$ cat src/rtl/trdb_pkg.sv
// Shared types and defaults for the trace resync controller.
//
// Contents:
//   RESYNC_CNT_W   - default width of the resync interval counter
//   resync_mode_e  - what advances the interval counter (clock cycles or packets)
//   resync_state_e - states of the resync request FSM
package trdb_pkg;

    localparam int unsigned RESYNC_CNT_W = 16;

    typedef enum logic {
        CYCLE_MODE  = 1'b0,
        PACKET_MODE = 1'b1
    } resync_mode_e;

    typedef enum logic [1:0] {
        IDLE  = 2'd0,
        START = 2'd1,
        COUNT = 2'd2,
        REQ   = 2'd3
    } resync_state_e;

endpackage

$ cat src/rtl/trdb_resync_counter.sv
// Resync interval counter: increment with saturation, clear, and a threshold
// compare against a live limit value.
//
// Ports:
//   clk_i     - clock, rising edge
//   rst_ni    - asynchronous active-low reset, counter to 0
//   clear     - force the count to 0 next cycle (highest priority)
//   inc       - count one event this cycle
//   max_val   - threshold; 0 disables the threshold compare
//   count     - current interval count
//   at_limit  - the incremented count would reach the threshold; qualified
//               by the caller with its event, so it does not depend on inc
module trdb_resync_counter
    import trdb_pkg::*;
#(
    parameter int unsigned CNT_W = RESYNC_CNT_W
) (
    input  logic             clk_i,
    input  logic             rst_ni,
    input  logic             clear,
    input  logic             inc,
    input  logic [CNT_W-1:0] max_val,
    output logic [CNT_W-1:0] count,
    output logic             at_limit
);

    logic [CNT_W-1:0] count_q;
    logic [CNT_W-1:0] count_inc;
    logic [CNT_W-1:0] count_next;

    // Holds at all-ones instead of wrapping, so an unbounded interval
    // (threshold 0) reads as "very long" rather than restarting at 0.
    function automatic logic [CNT_W-1:0] sat_inc(input logic [CNT_W-1:0] v);
        logic [CNT_W-1:0] one;
        one = {{(CNT_W-1){1'b0}}, 1'b1};
        if (&v) begin
            return v;
        end
        return v + one;
    endfunction

    assign count_inc = sat_inc(count_q);
    assign at_limit  = (max_val != '0) && (count_inc >= max_val);

    always_comb begin
        count_next = count_q;
        if (clear) begin
            count_next = '0;
        end else if (inc) begin
            count_next = at_limit ? '0 : count_inc;
        end
    end

    always_ff @(posedge clk_i or negedge rst_ni) begin
        if (!rst_ni) begin
            count_q <= '0;
        end else begin
            count_q <= count_next;
        end
    end

    assign count = count_q;

endmodule

$ cat src/rtl/trdb_resync_ctrl.sv
// Trace resync controller: asks the packet emitter for a sync (full-address)
// packet when tracing starts and then periodically, every resync_max_i
// events. Events are clock cycles or emitted packets depending on the mode
// latched when tracing is enabled.
//
// Configuration:
//   TRDB_RESYNC_PKT_MODE_EN defined   - CYCLE_MODE and PACKET_MODE supported
//   TRDB_RESYNC_PKT_MODE_EN undefined - CYCLE_MODE only; resync_mode_i and
//                                       packet_emitted_i are ignored
//
// Ports:
//   clk_i            - clock, rising edge
//   rst_ni           - asynchronous active-low reset
//   trace_enabled_i  - tracer enabled; low returns the block to IDLE
//   packet_emitted_i - one-cycle pulse per emitted trace packet
//   resync_mode_i    - 0 CYCLE_MODE, 1 PACKET_MODE; latched on leaving IDLE
//   resync_max_i     - resync interval threshold, 0 = no periodic resync
//   resync_req_o     - sync packet request, held until acknowledged
//   resync_ack_i     - pulse: a sync packet was emitted (any cause)
//   count_o          - current interval count
//   overrun_o        - pulse: threshold reached again while still requesting
module trdb_resync_ctrl
    import trdb_pkg::*;
#(
    parameter int unsigned CNT_W = RESYNC_CNT_W
) (
    input  logic             clk_i,
    input  logic             rst_ni,
    input  logic             trace_enabled_i,
    input  logic             packet_emitted_i,
    input  logic             resync_mode_i,
    input  logic [CNT_W-1:0] resync_max_i,
    output logic             resync_req_o,
    input  logic             resync_ack_i,
    output logic [CNT_W-1:0] count_o,
    output logic             overrun_o
);

    resync_state_e state_q;
    resync_state_e state_d;

    logic cnt_event;
    logic cnt_clear;
    logic cnt_inc;
    logic cnt_at_limit;
    logic overrun_q;
    logic overrun_next;

`ifdef TRDB_RESYNC_PKT_MODE_EN
    resync_mode_e mode_q;

    // Mode is only taken when leaving IDLE so a change mid-trace cannot
    // alter the meaning of a partially accumulated interval.
    always_ff @(posedge clk_i or negedge rst_ni) begin
        if (!rst_ni) begin
            mode_q <= CYCLE_MODE;
        end else if ((state_q == IDLE) && trace_enabled_i) begin
            mode_q <= resync_mode_e'(resync_mode_i);
        end
    end

    assign cnt_event = (mode_q == PACKET_MODE) ? packet_emitted_i : 1'b1;
`else
    logic unused_mode_inputs;
    assign unused_mode_inputs = resync_mode_i ^ packet_emitted_i;
    assign cnt_event          = 1'b1;
`endif

    trdb_resync_counter #(
        .CNT_W (CNT_W)
    ) u_counter (
        .clk_i    (clk_i),
        .rst_ni   (rst_ni),
        .clear    (cnt_clear),
        .inc      (cnt_inc),
        .max_val  (resync_max_i),
        .count    (count_o),
        .at_limit (cnt_at_limit)
    );

    always_comb begin
        state_d      = state_q;
        cnt_clear    = 1'b0;
        cnt_inc      = 1'b0;
        overrun_next = 1'b0;

        if (!trace_enabled_i) begin
            // Disable overrides everything, including a coincident ack.
            state_d   = IDLE;
            cnt_clear = 1'b1;
        end else begin
            case (state_q)
                IDLE: begin
                    cnt_clear = 1'b1;
                    state_d   = START;
                end
                START: begin
                    cnt_clear = 1'b1;
                    state_d   = REQ;
                end
                COUNT: begin
                    // Any sync packet restarts the interval, and wins over a
                    // threshold hit in the same cycle.
                    if (resync_ack_i) begin
                        cnt_clear = 1'b1;
                    end else begin
                        cnt_inc = cnt_event;
                        if (cnt_event && cnt_at_limit) begin
                            state_d = REQ;
                        end
                    end
                end
                REQ: begin
                    if (resync_ack_i) begin
                        cnt_clear = 1'b1;
                        state_d   = COUNT;
                    end else begin
                        // Keep measuring while waiting so a slow emitter is
                        // reported once per missed interval.
                        cnt_inc      = cnt_event;
                        overrun_next = cnt_event && cnt_at_limit;
                    end
                end
                default: begin
                    cnt_clear = 1'b1;
                    state_d   = IDLE;
                end
            endcase
        end
    end

    always_ff @(posedge clk_i or negedge rst_ni) begin
        if (!rst_ni) begin
            state_q   <= IDLE;
            overrun_q <= 1'b0;
        end else begin
            state_q   <= state_d;
            overrun_q <= overrun_next;
        end
    end

    // Decoded straight from the state register so reset drops it at once.
    assign resync_req_o = (state_q == START) || (state_q == REQ);
    assign overrun_o    = overrun_q;

endmodule

$ cat config.mk
export PLATFORM = asap7
export DESIGN_NAME = trdb_resync_ctrl
export DESIGN_NICKNAME = d
export VERILOG_FILES = /design/src/rtl/trdb_pkg.sv /design/src/rtl/trdb_resync_counter.sv /design/src/rtl/trdb_resync_ctrl.sv
export SDC_FILE = /design/constraint.sdc
export NUM_CORES = 1
export LEC_CHECK = 0
export BUFFER_PORTS_ARGS = -buffer_cell BUFx2_ASAP7_75t_R
export CORE_MARGIN = 1
export CORE_UTILIZATION = 57
export CORNER = TC
export CTS_BUF_LIST = BUFx8_ASAP7_75t_R
export CTS_CLUSTER_DIAMETER = 25
export DETAILED_ROUTE_END_ITERATION = 6
export MAX_ROUTING_LAYER = M5
export PLACE_DENSITY_LB_ADDON = 0.2
export RECOVER_POWER = 50
export SETUP_SLACK_MARGIN = 15.0
export SYNTH_ARGS = -nofsm -noshare
export SYNTH_HDL_FRONTEND = slang
export SYNTH_HIERARCHICAL = 1
export SYNTH_MINIMUM_KEEP_SIZE = 0
export SYNTH_SLANG_ARGS = --single-unit
export TNS_END_PERCENT = 10
$ cat constraint.sdc
# times in ps, capacitances in fF
create_clock -name clk_i -period 530 [get_ports clk_i]
set_clock_uncertainty 10 [all_clocks]
set_input_delay 53 -clock clk_i [delete_from_list [all_inputs] [get_ports clk_i]]
set_output_delay 53 -clock clk_i [all_outputs]
set_load 5 [all_outputs]
After elaboration in Yosys (flattened, before gate mapping):

Cells that the tools add are included.

* memories: 0
* bits of input ports: 22
* ROM bits: 0
* memory bits (writable): 0
* register bits after elaboration: 19
* word-level logic and storage cells: 40
* output and inout port bits: 18
* bits in latches: 0

* reduce and logical (&&, ||, !) cells: 9
* $add $sub $neg: 1
* muxes and demuxes: 20
* div/mod/pow operators: 0
* equality and inequality tests: 6
* shift operators: 0
* $lt $le $gt $ge: 1
* multipliers: 0
* bitwise logic cells: 0

Operators by type and width (number)
* $mux W16: 5
* $add A16 B1 Y16 const B: 1
* $ge A16 B16 Y1: 1
* $reduce_and A16 Y1: 1
* $reduce_bool A16 Y1: 1
* $mux W1: 9
* $ne A3 B3 Y1 const B: 3
* $mux W2: 4
* $pmux W2 S4: 1
* $eq A2 B2 Y1 const B: 2
* $reduce_or A2 Y1: 2
* $reduce_and A3 Y1: 1
* $eq A2 B1 Y1 const B: 1
* $logic_not A2 Y1: 1
* $pmux W1 S2: 1
* $reduce_bool A2 Y1: 1
* $logic_and A1 B1 Y1: 1
* $logic_or A1 B1 Y1: 1

Logic depth before layout (Yosys ltp):

Gate-level depths: netlist of run 1.

* word-level depth: 9
* gate-level depth with buffers: 11
* gate-level depth less buffers: 10

Hierarchy:

Netlist of run 1, hierarchy kept.

By module, submodules not included
* trdb_resync_counter: sequential area each 6.065 µm², area each 22.774 µm², cells each 185, times used 1
* trdb_resync_ctrl: sequential area each 1.137 µm², area each 2.304 µm², cells each 15, times used 1

Least setup slack after synthesis of run 1:

No wires, ideal clock.

* path type: register -> register
* start point: reg u_counter.count_q[0] (netlist: u_counter/count[0])
* end point: reg u_counter.count_q[11] (netlist: u_counter/count[11])
* arrival time: 444.2 ps
* buffers on the path: 2
* stages on the path, launching flop included: 12
* clock period less this slack: 462.9 ps
* setup time: 8.7 ps
* data required time: 511.3 ps
* slack: 67.1 ps
* cells stage by stage: DFFASRHQNx1 -> OR4x1 -> BUFx2 -> OR4x1 -> OR4x1 -> AO21x1 -> AND2x2 -> OR5x1 -> OR3x1 -> AND4x2 -> BUFx6f -> AO32x1

* cells in the longest elaborated chain, start to end: 8
* elaborated cells between the ends (all ways): 10
* classes of those cells: add/sub (1); order compare (1); mux (6); reduce/logical (2)

Ends and longest elaborated chain
* start, declared: line trdb_resync_counter.sv:27 `logic [CNT_W-1:0] count_q;`
* start signal, assigned: line trdb_resync_counter.sv:58 `count_q <= count_next;`
* parallel branches: the longest is 2 deep, another holds $add A16 B1 Y16
* $mux W16 *: line trdb_resync_counter.sv:39 `return v + one;`
* $ge A16 B16 Y1: line trdb_resync_counter.sv:43 `assign at_limit = (max_val != '0) && (count_inc >= max_val);`
* $logic_and A1 B1 Y1: line trdb_resync_counter.sv:43
* $mux W16 *: line trdb_resync_counter.sv:50 `count_next = at_limit ? '0 : count_inc;`
* $mux W16 *: line trdb_resync_counter.sv:49 `end else if (inc) begin`
* $mux W16 *: line trdb_resync_counter.sv:47 `if (clear) begin`

Mark *: on every way between the ends. The select of a mux whose other input is x is not followed.
A chain may end at the register's enable or synchronous reset.

Worst setup path in the final report of run 1:

* start point: reg u_counter.count_q[3] (netlist: u_counter/count[3])
* end point: reg overrun_q (netlist: overrun_o)

* cells in the longest elaborated chain, start to end: 8
* elaborated cells between the ends (all ways): 10
* classes of those cells: add/sub (1); order compare (1); mux (6); reduce/logical (2)

Ends and longest elaborated chain
* parallel branches: the longest is 2 deep, another holds $add A16 B1 Y16
* $mux W16 *: line trdb_resync_counter.sv:39
* $ge A16 B16 Y1 *: line trdb_resync_counter.sv:43
* $logic_and A1 B1 Y1 *: line trdb_resync_counter.sv:43
* via cnt_at_limit: line trdb_resync_ctrl.sv:45 `logic cnt_at_limit;`
* $mux W1 *: line trdb_resync_ctrl.sv:114 `if (resync_ack_i) begin`
* $mux W1 *: line trdb_resync_ctrl.sv:92 `case (state_q)`
* $mux W1 *: line trdb_resync_ctrl.sv:87 `if (!trace_enabled_i) begin`
* via overrun_next: line trdb_resync_ctrl.sv:47 `logic overrun_next;`
* end signal, assigned: line trdb_resync_ctrl.sv:138 `overrun_q <= overrun_next;`
* end, declared: line trdb_resync_ctrl.sv:46 `logic overrun_q;`

Mark *: on every way through the listed nets, which the timed path passes. The select of a mux whose other input is x is not followed.

==> results of run 1 <==
[synthesized netlist by cell type (3+ instances only)]
master / count
AOI21x1: 3
DFFASRHQNx1: 19
AO32x1: 16
AND3x1: 5
INVx1: 31
OA211x2: 8
NOR2x1: 8
OR5x1: 5
OA21x2: 5
AND2x2: 10
XNOR2x2: 12
AO21x1: 13
NAND2x1: 8
OR3x1: 11
OR4x1: 11
BUFx2: 3
MAJx2: 4
OR2x2: 7
[state kept, by name (all words and copies together) (netlist names)]
name             count
overrun_o            1
state_q              2
u_counter/count     16
[stage by stage]
step	worst slack, ps	hold WS (ps)
after detailed placement	43.4	57.1
after global placement	43.3	57.0
after global routing	29.0	8.28
after floorplan	67.1	21.8
final	36.9	7.91
after CTS	41.0	8.25
[how the worst min path moves through the flow]
stage | from | endpoint | slack [ps] | cells after the start
floorplan | rst_ni | overrun_o$_DFF_PN0_ | 22 | 0
global placement | rst_ni | u_counter/count[8]$_DFFE_PN0P_ | 57 | 1
detailed placement | rst_ni | u_counter/count[8]$_DFFE_PN0P_ | 57 | 1
CTS | rst_ni | u_counter/count[8]$_DFFE_PN0P_ | 8 | 1
global route | rst_ni | u_counter/count[10]$_DFFE_PN0P_ | 8 | 1
finish | rst_ni | u_counter/count[8]$_DFFE_PN0P_ | 8 | 1
[where the power goes]
part | switching (W) | internal (W)
Combinational | 0.00000759 | 0.00000599
Sequential | 0.000000509 | 0.0000243
Clock | 0.0000133 | 0.0000196
Total | 0.0000214 | 0.0000498
[logic make-up after synthesis]
| family | Yosys count | share of synthesized area |
|---|---|---|
| xor gates and xnor gates | 13 | 0.0831 |
| adders and majority gates | 4 | 0.0209 |
| buffers and inverters | 37 | 0.0779 |
| other | 2 | 0.00349 |
| AOI/OAI and AO/OA | 55 | 0.255 |
| DFF | 19 | 0.287 |
| and+or+nand+nor | 70 | 0.273 |
[worst max-delay path: cells and delay by family, from the launching register on]
| family | cells | cell delay (ps) |
|---|---|---|
| flip-flops | 1 | 75 |
| AO/OA/AOI/OAI | 1 | 30 |
| AND/OR/NAND/NOR | 8 | 357 |
[area by class of cell]
class                           instances  area, µm²
Tie cell                               19      0.831
Timing Repair Buffer                   40       2.96
Tap cell                               48       1.40
Inverter                               32       1.44
Clock buffer                            3      0.525
Fill cell                             252       12.5
Multi-Input combinational cell        142       15.8
Clock inverter                          1     0.0437
Sequential cell                        19       7.20
[layer usage]
| metal | routed length (µm) | global-route usage |
|---|---|---|
| M2 | 190 | 0.191 |
| M3 | 277 | 0.185 |
| M4 | 43 | 0.0158 |
| M5 | 20 | 0.0296 |
| M6 | 0 | - |
| M7 | 0 | - |
==> run metrics, run 1 <==
setup_tns=0 ps; post-synth top area share=0.287; GP Congestion=0.567; FF+latch count, synth=19; largest net degree at the start of global routing=20; Initial DRC Count=24; reg2reg start=u_counter/count[3]$_DFFE_PN0P_; DR vias/cell=6.95; ys flop type=DFFASRHQNx1; Post-Syn Instances=200; required time worst endpoint=547 ps; Max-slew headroom=0.707; critical path capture point=overrun_o$_DFF_PN0_; Ports=40; PostCTS Resize Cnt=0; Avg Synthesized Cell Area=0.125 µm²; Detailed Route WL=532 µm; Slew Viols, Final=0; DR pass1 iterations=4; max-cap check violation count=0; Ys Warns=33; # rows=24; Critical Path Most Common Cell=OR4x1; fmax=2030 MHz; Crit path largest cell delay=75 ps; total clock sinks=19; kind of critical path=reg2reg; worst-margin pin slew=93.7 ps; Layout Utilization=0.708; CP startpoint=u_counter/count[3]$_DFFE_PN0P_; hpwl dp=426 µm; Avg WL per Cell=1.75 µm; Core Region=42.7 µm²; port bufs=37; TritonCTS Buffers=3; Critical Path AT=510 ps; H-tree levels=1; CTS tree=built; detailed-route via count=2113; Post-CTS Setup Inserts=0; die height=8.63 µm; Residual DRC=0; layout cell share with drive strength beyond 1=0.379; CP cell instances=OR4x1 > OR4x1 > OR4x1 > AO21x1 > AND2x2 > OR5x1 > OR3x1 > NAND2x1 > AND5x2; Mapped Area=25.1 µm²; Design Power=0.0000713 W; chip width=8.63 µm; Final setup violation count=0; Finished Cell Area=30.2 µm²; Clock transition at path regs=14 ps; Synth area leader=DFFASRHQNx1; most common cell after layout, fill and taps aside=BUFx2; Worst VDD drop=0.00102 V; status=finished clean; Seq/Total Area, Yosys=0.287; initial core utilization=0.587; number of antenna-violating nets in the routed design=0; die footprint=74.5 µm²; ys async rst share=1.00; CP max-delay cell=DFFASRHQNx1; Hold/Removal Path Class=in2async; Root Buffer=BUFx8; Cell Count, Final, Fillers Out=304; fin crit period=493 ps; grt ovf=0; Tcrit/Tclk final=0.930; layout net count=279; Leakage=24.3 nW; Max Root-Sink Buffers=2; most frequent cells in the layout=BUFx2, INVx1, DFFASRHQNx1, TIEHIx1, AO32x1; crit path capture type=flop; number of global-route vias before repair=1950; Layout area overhead=20.6%; CP max FO=8; Post-DP Area=29.7 µm²; Antenna diodes=0; Clock Latency Late Sink=44 ps; Power Dens Cells=2360 nW/µm²; largest cells by area after synthesis=DFFASRHQNx1, XNOR2x2, AO32x1; post-synthesis cell type count=34; Hold-fix buffers, CTS=0; final hold vios=0; FF-to-FF End=overrun_o$_DFF_PN0_; Placed Cells=300; Setup crit start kind=flop; RSZ-0062 raised after global routing=no; R2R setup slack=37 ps; Total GRT Usage=0.114; R2R depth=9; first-pass GRT wire length=851 µm
Note: power is estimated with default switching activity, not from simulation.
==> run 2: changes to the inputs <==
--- a/config.mk
+++ b/config.mk
@@ -5,9 +5,10 @@
 export SDC_FILE = /design/constraint.sdc
 export NUM_CORES = 1
 export LEC_CHECK = 0
+export ABC_AREA = 1
 export BUFFER_PORTS_ARGS = -buffer_cell BUFx2_ASAP7_75t_R
 export CORE_MARGIN = 1
-export CORE_UTILIZATION = 57
+export CORE_UTILIZATION = 59
 export CORNER = TC
 export CTS_BUF_LIST = BUFx8_ASAP7_75t_R
 export CTS_CLUSTER_DIAMETER = 25
==> run 2 against run 1 <==
Clock-buffer cell count unchanged; largest power group unchanged; sequential cell count unchanged; setup slack improved by 26 ps; combinational power increased by 20%.
==> run metrics, run 2 <==
DR pass1 iterations=3; reg2reg start=u_counter/count[0]$_DFFE_PN0P_; largest net degree at the start of global routing=28; Max-slew headroom=0.713; Worst VDD drop=0.000925 V; Hold WS=5.11 ps; Leakage=31.2 nW; Avg WL per Cell=1.60 µm; kind of critical path=reg2reg; grt ovf=0; Detailed Route WL=615 µm; max-cap check violation count=0; Slew Viols, Final=0; Layout area overhead=13.8%; CTS tree=built; CP cell instances=NOR2x2 > NAND2x2 > NOR2x2 > NAND2x2 > INVx5 > NOR2x1 > XOR2x1 > NOR2x1 > AOI21x1 > OAI21x1 > NAND3x1 > AOI21x1 > BUFx3 > OAI21x1; Finished Cell Area=38.0 µm²; Clock transition at path regs=17 ps; FF-to-FF End=u_counter/count[0]$_DFFE_PN0P_; Crit path largest cell delay=80 ps; # rows=27; fin crit period=467 ps; worst setup slack after layout=62.8 ps; Post-Syn Instances=279; crit path capture type=flop; port bufs=37; required time worst endpoint=547 ps; hpwl dp=518 µm; fmax=2140 MHz; Ys Warns=33; R2R depth=14; chip width=9.52 µm; FF+latch count, synth=19; detailed-route via count=2402; R2R setup slack=63 ps; setup_tns=0 ps; Initial DRC Count=58; Hold/Removal Path Class=in2async; Layout Utilization=0.699; Residual DRC=0; first-pass GRT wire length=1020 µm; Mapped Area=33.4 µm²; critical path capture point=u_counter/count[0]$_DFFE_PN0P_; Synth area leader=DFFASRHQNx1; Total GRT Usage=0.116; Ports=40; Post-DP Area=37.5 µm²; number of antenna-violating nets in the routed design=0; Max Root-Sink Buffers=2; RSZ-0062 raised after global routing=no; final hold vios=0; post-synth top area share=0.216; Critical Path AT=484 ps; Tcrit/Tclk final=0.881; largest cells by area after synthesis=DFFASRHQNx1, OAI21x1, NOR2x1; number of global-route vias before repair=2224; CP max-delay cell=DFFASRHQNx1; die height=9.52 µm; pre-CTS setup slack=62.6 ps; Setup crit start kind=flop; Final setup violation count=0; Post-CTS Setup Inserts=0; Avg Synthesized Cell Area=0.120 µm²; Core Region=54.3 µm²; Power Dens Cells=1990 nW/µm²; Hold-fix buffers, CTS=0; TritonCTS Buffers=3; layout net count=354; H-tree levels=1; Seq/Total Area, Yosys=0.216; PostCTS Resize Cnt=0; CP max FO=12; Largest register FFs=16; ys async rst share=1.00; GP Congestion=0.550; die footprint=90.6 µm²; most frequent cells in the layout=INVx1, OAI21x1, BUFx2; status=finished clean; layout cell share with drive strength beyond 1=0.275; cell with the most instances after synthesis=OAI21x1; initial core utilization=0.614; post-synthesis cell type count=35; DR vias/cell=6.24; Antenna diodes=0; total clock sinks=19; worst-margin pin slew=91.9 ps; most instantiated cells after synthesis=OAI21x1, INVx1, NOR2x1; CP startpoint=u_counter/count[0]$_DFFE_PN0P_; Root Buffer=BUFx8; ys flop type=DFFASRHQNx1; Clock Latency Late Sink=46 ps
run 2: power breakdown:
| part | leakage [nW] | total (W) | internal (W) | switching (W) |
|---|---|---|---|---|
| Clock | 0.767 | 0.0000342 | 0.0000198 | 0.0000144 |
| Sequential | 2.71 | 0.0000250 | 0.0000242 | 0.000000818 |
| Combinational | 27.7 | 0.0000163 | 0.00000561 | 0.0000106 |
| Total | 31.2 | 0.0000755 | 0.0000496 | 0.0000259 |
run 2: worst min-delay path by stage:
stage	from	to	slack (ps)	cells past startpoint
after floorplan	rst_ni	overrun_o$_DFF_PN0_	22	0
after global routing	rst_ni	state_q[0]$_DFFE_PN0P_	8	1
after CTS	rst_ni	state_q[0]$_DFFE_PN0P_	8	1
after global placement	rst_ni	state_q[0]$_DFFE_PN0P_	58	1
final	rst_ni	state_q[0]$_DFFE_PN0P_	5	1
after detailed placement	rst_ni	state_q[0]$_DFFE_PN0P_	58	1
run 2: metal layers:
metal  part of all wire  up-vias  GRT usage  routed length (µm)
M7                    0        -          -                   0
M6                    0        0          -                   0
M5                0.029        0     0.0240                  18
M4                0.094       20     0.0161                  58
M3                 0.49      122      0.182                 300
M2                 0.39     1289      0.207                 238
M1                    -      971          -                   -
run 2: logic make-up (layout without fill, tap and decap cells):
logic type / Yosys count / after routing / synth area share
buf+inv: 54 / 89 / 0.105
xor+xnor: 14 / 14 / 0.0686
simple gates: 132 / 132 / 0.405
other cells: 2 / 19 / 0.00262
flops: 19 / 19 / 0.216
compound gates: 58 / 58 / 0.203
run 2: worst max-delay path: cells and delay by family (launching register included):
family	cells	cell delay, ps
xor gates and xnor gates	1	28
buffers and inverters	2	62
and+or+nand+nor	7	190
DFF	1	80
AOI/OAI and AO/OA	4	70
run 2: metrics by stage:
step | total power [W] | instances
6_report | 0.0000755 | 385
3_5_place_dp | 0.0000418 | 381
4_1_cts | 0.0000759 | 385
2_1_floorplan | 0.0000366 | 296
5_1_grt | 0.0000782 | 385
3_3_place_gp | 0.0000417 | 381
run 2: layout make-up:
cell class / instances / area [µm²]
multi-input combinational: 204 / 22.6
fill: 332 / 16.3
sequential: 19 / 7.20
timing repair buffer: 41 / 3.05
inverter: 44 / 2.19
tap: 54 / 1.57
tie: 19 / 0.831
clock buffer: 3 / 0.525
clock inverter: 1 / 0.0583
==> run 3: changes to the inputs <==
--- a/config.mk
+++ b/config.mk
@@ -8,7 +8,7 @@
 export ABC_AREA = 1
 export BUFFER_PORTS_ARGS = -buffer_cell BUFx2_ASAP7_75t_R
 export CORE_MARGIN = 1
-export CORE_UTILIZATION = 59
+export CORE_UTILIZATION = 34
 export CORNER = TC
 export CTS_BUF_LIST = BUFx8_ASAP7_75t_R
 export CTS_CLUSTER_DIAMETER = 25
==> run 3 against run 2 <==
Setup slack got worse by 0.46 ps; global-route usage decreased by 4.0 points; via count down 2.4%; critical path depth increased by 2; largest cell class unchanged; largest power group unchanged; core utilization fell by 30 points; first-iteration DRC count down 48%.
==> run metrics, run 3 (synthesized netlist as in run 2, its figures left out) <==
logic gate share of total power=0.218; required time worst endpoint=547 ps; Core Region=95.5 µm²; CP max-delay cell=DFFASRHQNx1; CP cell instances=NOR2x2 > NAND2x2 > NOR2x2 > NAND2x2 > INVx5 > NOR2x1 > XOR2x2 > NOR2x1 > NAND2x1 > OAI21x1 > NAND3x1 > AOI21x1 > INVx1 > NOR2x1 > AOI21x1 > OAI21x1; chip width=11.9 µm; RSZ-0062 raised after global routing=no; Max-slew headroom=0.729; CTS tree=built; CP Buf/Inv Count=2; Post-CTS Setup Inserts=0; number of antenna-violating nets in the routed design=0; detailed-route via count=2344; Hold/Removal Path Class=in2async; layout cell share with drive strength beyond 1=0.275; Power Dens Cells=1920 nW/µm²; Sw Ratio=0.332; gr busiest metal=M2; worst-margin pin slew=86.7 ps; port bufs=37; worst setup slack after layout=62.4 ps; Initial DRC Count=30; setup_tns=0 ps; Residual DRC=0; Setup crit start kind=flop; GP Congestion=0.582; crit path capture type=flop; PostCTS Resize Cnt=0; Design Power=0.0000741 W; Layout area overhead=15.4%; Slew Viols, Final=0; most frequent cells in the layout=INVx1, OAI21x1, BUFx2; status=finished clean; Hold-fix buffers, CTS=0; Layout Utilization=0.403; layout net count=354; Ports=40; CP max FO=12; Detailed Route WL=643 µm; Critical Path Most Common Cell=NOR2x1; Clock transition at path regs=15 ps; Critical Path AT=485 ps; H-tree levels=1; kind of critical path=reg2reg; pre-CTS setup slack=59.0 ps; grt M2 use=0.140; Antenna diodes=0; grt ovf=0; Largest register FFs=16; Avg WL per Cell=1.60 µm; final hold vios=0; initial core utilization=0.349; fmax=2140 MHz; sequential share of power=0.338; DR vias/cell=5.82; Root Buffer=BUFx8; Clk pwr share=0.444; hpwl dp=565 µm; M4 usage in global routing=0.0101; first-pass GRT wire length=1070 µm; number of global-route vias before repair=2283; TritonCTS Buffers=3; total clock sinks=19; die height=11.9 µm; die footprint=142 µm²; Crit path largest cell delay=82 ps; max-cap check violation count=0; critical path's top delay family=simple AND/OR/NAND/NOR gates; largest net degree at the start of global routing=28; Leakage=31.2 nW; Global Route M3 Usage=0.115; P_int=0.0000494 W; Tcrit/Tclk final=0.882; R2R setup slack=62 ps; Final setup violation count=0; Total GRT Usage=0.0761; fin crit period=468 ps; # rows=36; Max Root-Sink Buffers=2; DR pass1 iterations=3; Switching Power=0.0000246 W; Worst VDD drop=0.000965 V; Clock Latency Late Sink=45 ps
## run 3: path summary, 6_finish.rpt
path,start,end,cells after the start
min in group clk_i,trace_enabled_i,state_q[0]$_DFFE_PN0P_,3
worst min-delay path,rst_ni,overrun_o$_DFF_PN0_,1
max in group asynchronous,rst_ni,u_counter/count[1]$_DFFE_PN0P_,1
worst max-delay path,u_counter/count[0]$_DFFE_PN0P_,state_q[0]$_DFFE_PN0P_,16
worst min register to register,u_counter/count[5]$_DFFE_PN0P_,u_counter/count[5]$_DFFE_PN0P_,2
worst max register to register,u_counter/count[0]$_DFFE_PN0P_,state_q[0]$_DFFE_PN0P_,16
## run 3: stage by stage
step                      hold slack [ps]  cell area, µm²  std cells
after CTS                            8.20            38.5        403
final                                6.85            38.5        403
after floorplan                      21.8            34.1        296
after global routing                 7.17            38.5        403
after global placement               58.8            38.0        399
after detailed placement             57.7            38.0        399
## run 3: power by group through the flow
stage | registers, W | clock network (W) | logic, W
after floorplan | 0.0000256 | 0 | 0.0000110
after global placement | 0.0000256 | 0 | 0.0000163
after detailed placement | 0.0000256 | 0 | 0.0000163
after CTS | 0.0000251 | 0.0000337 | 0.0000163
after global routing | 0.0000250 | 0.0000347 | 0.0000172
final | 0.0000250 | 0.0000329 | 0.0000162
## run 3: final cells by class
class | instances | area (µm²)
fill | 544 | 57.0
clock inverter | 1 | 0.0437
clock buffer | 3 | 0.525
tie | 19 | 0.831
inverter | 44 | 2.20
timing repair buffer | 41 | 3.05
tap | 72 | 2.10
multi-input combinational | 204 | 22.6
sequential | 19 | 7.20
## run 3: metal layers
metal  vias up  routed length [µm]
M1         971                   -
M2        1264                 278
M3          81                 304
M4          28                  33
M5           0                  28
M6           0                   0
M7           -                   0
## run 3: worst register-to-register path, delay by kind of cell, from the launching register on
kind	cells	stage delay, ps
AOI/OAI and AO/OA	4	64
DFF	1	82
buffers and inverters	2	53
xor gates and xnor gates	1	33
and+or+nand+nor	9	208
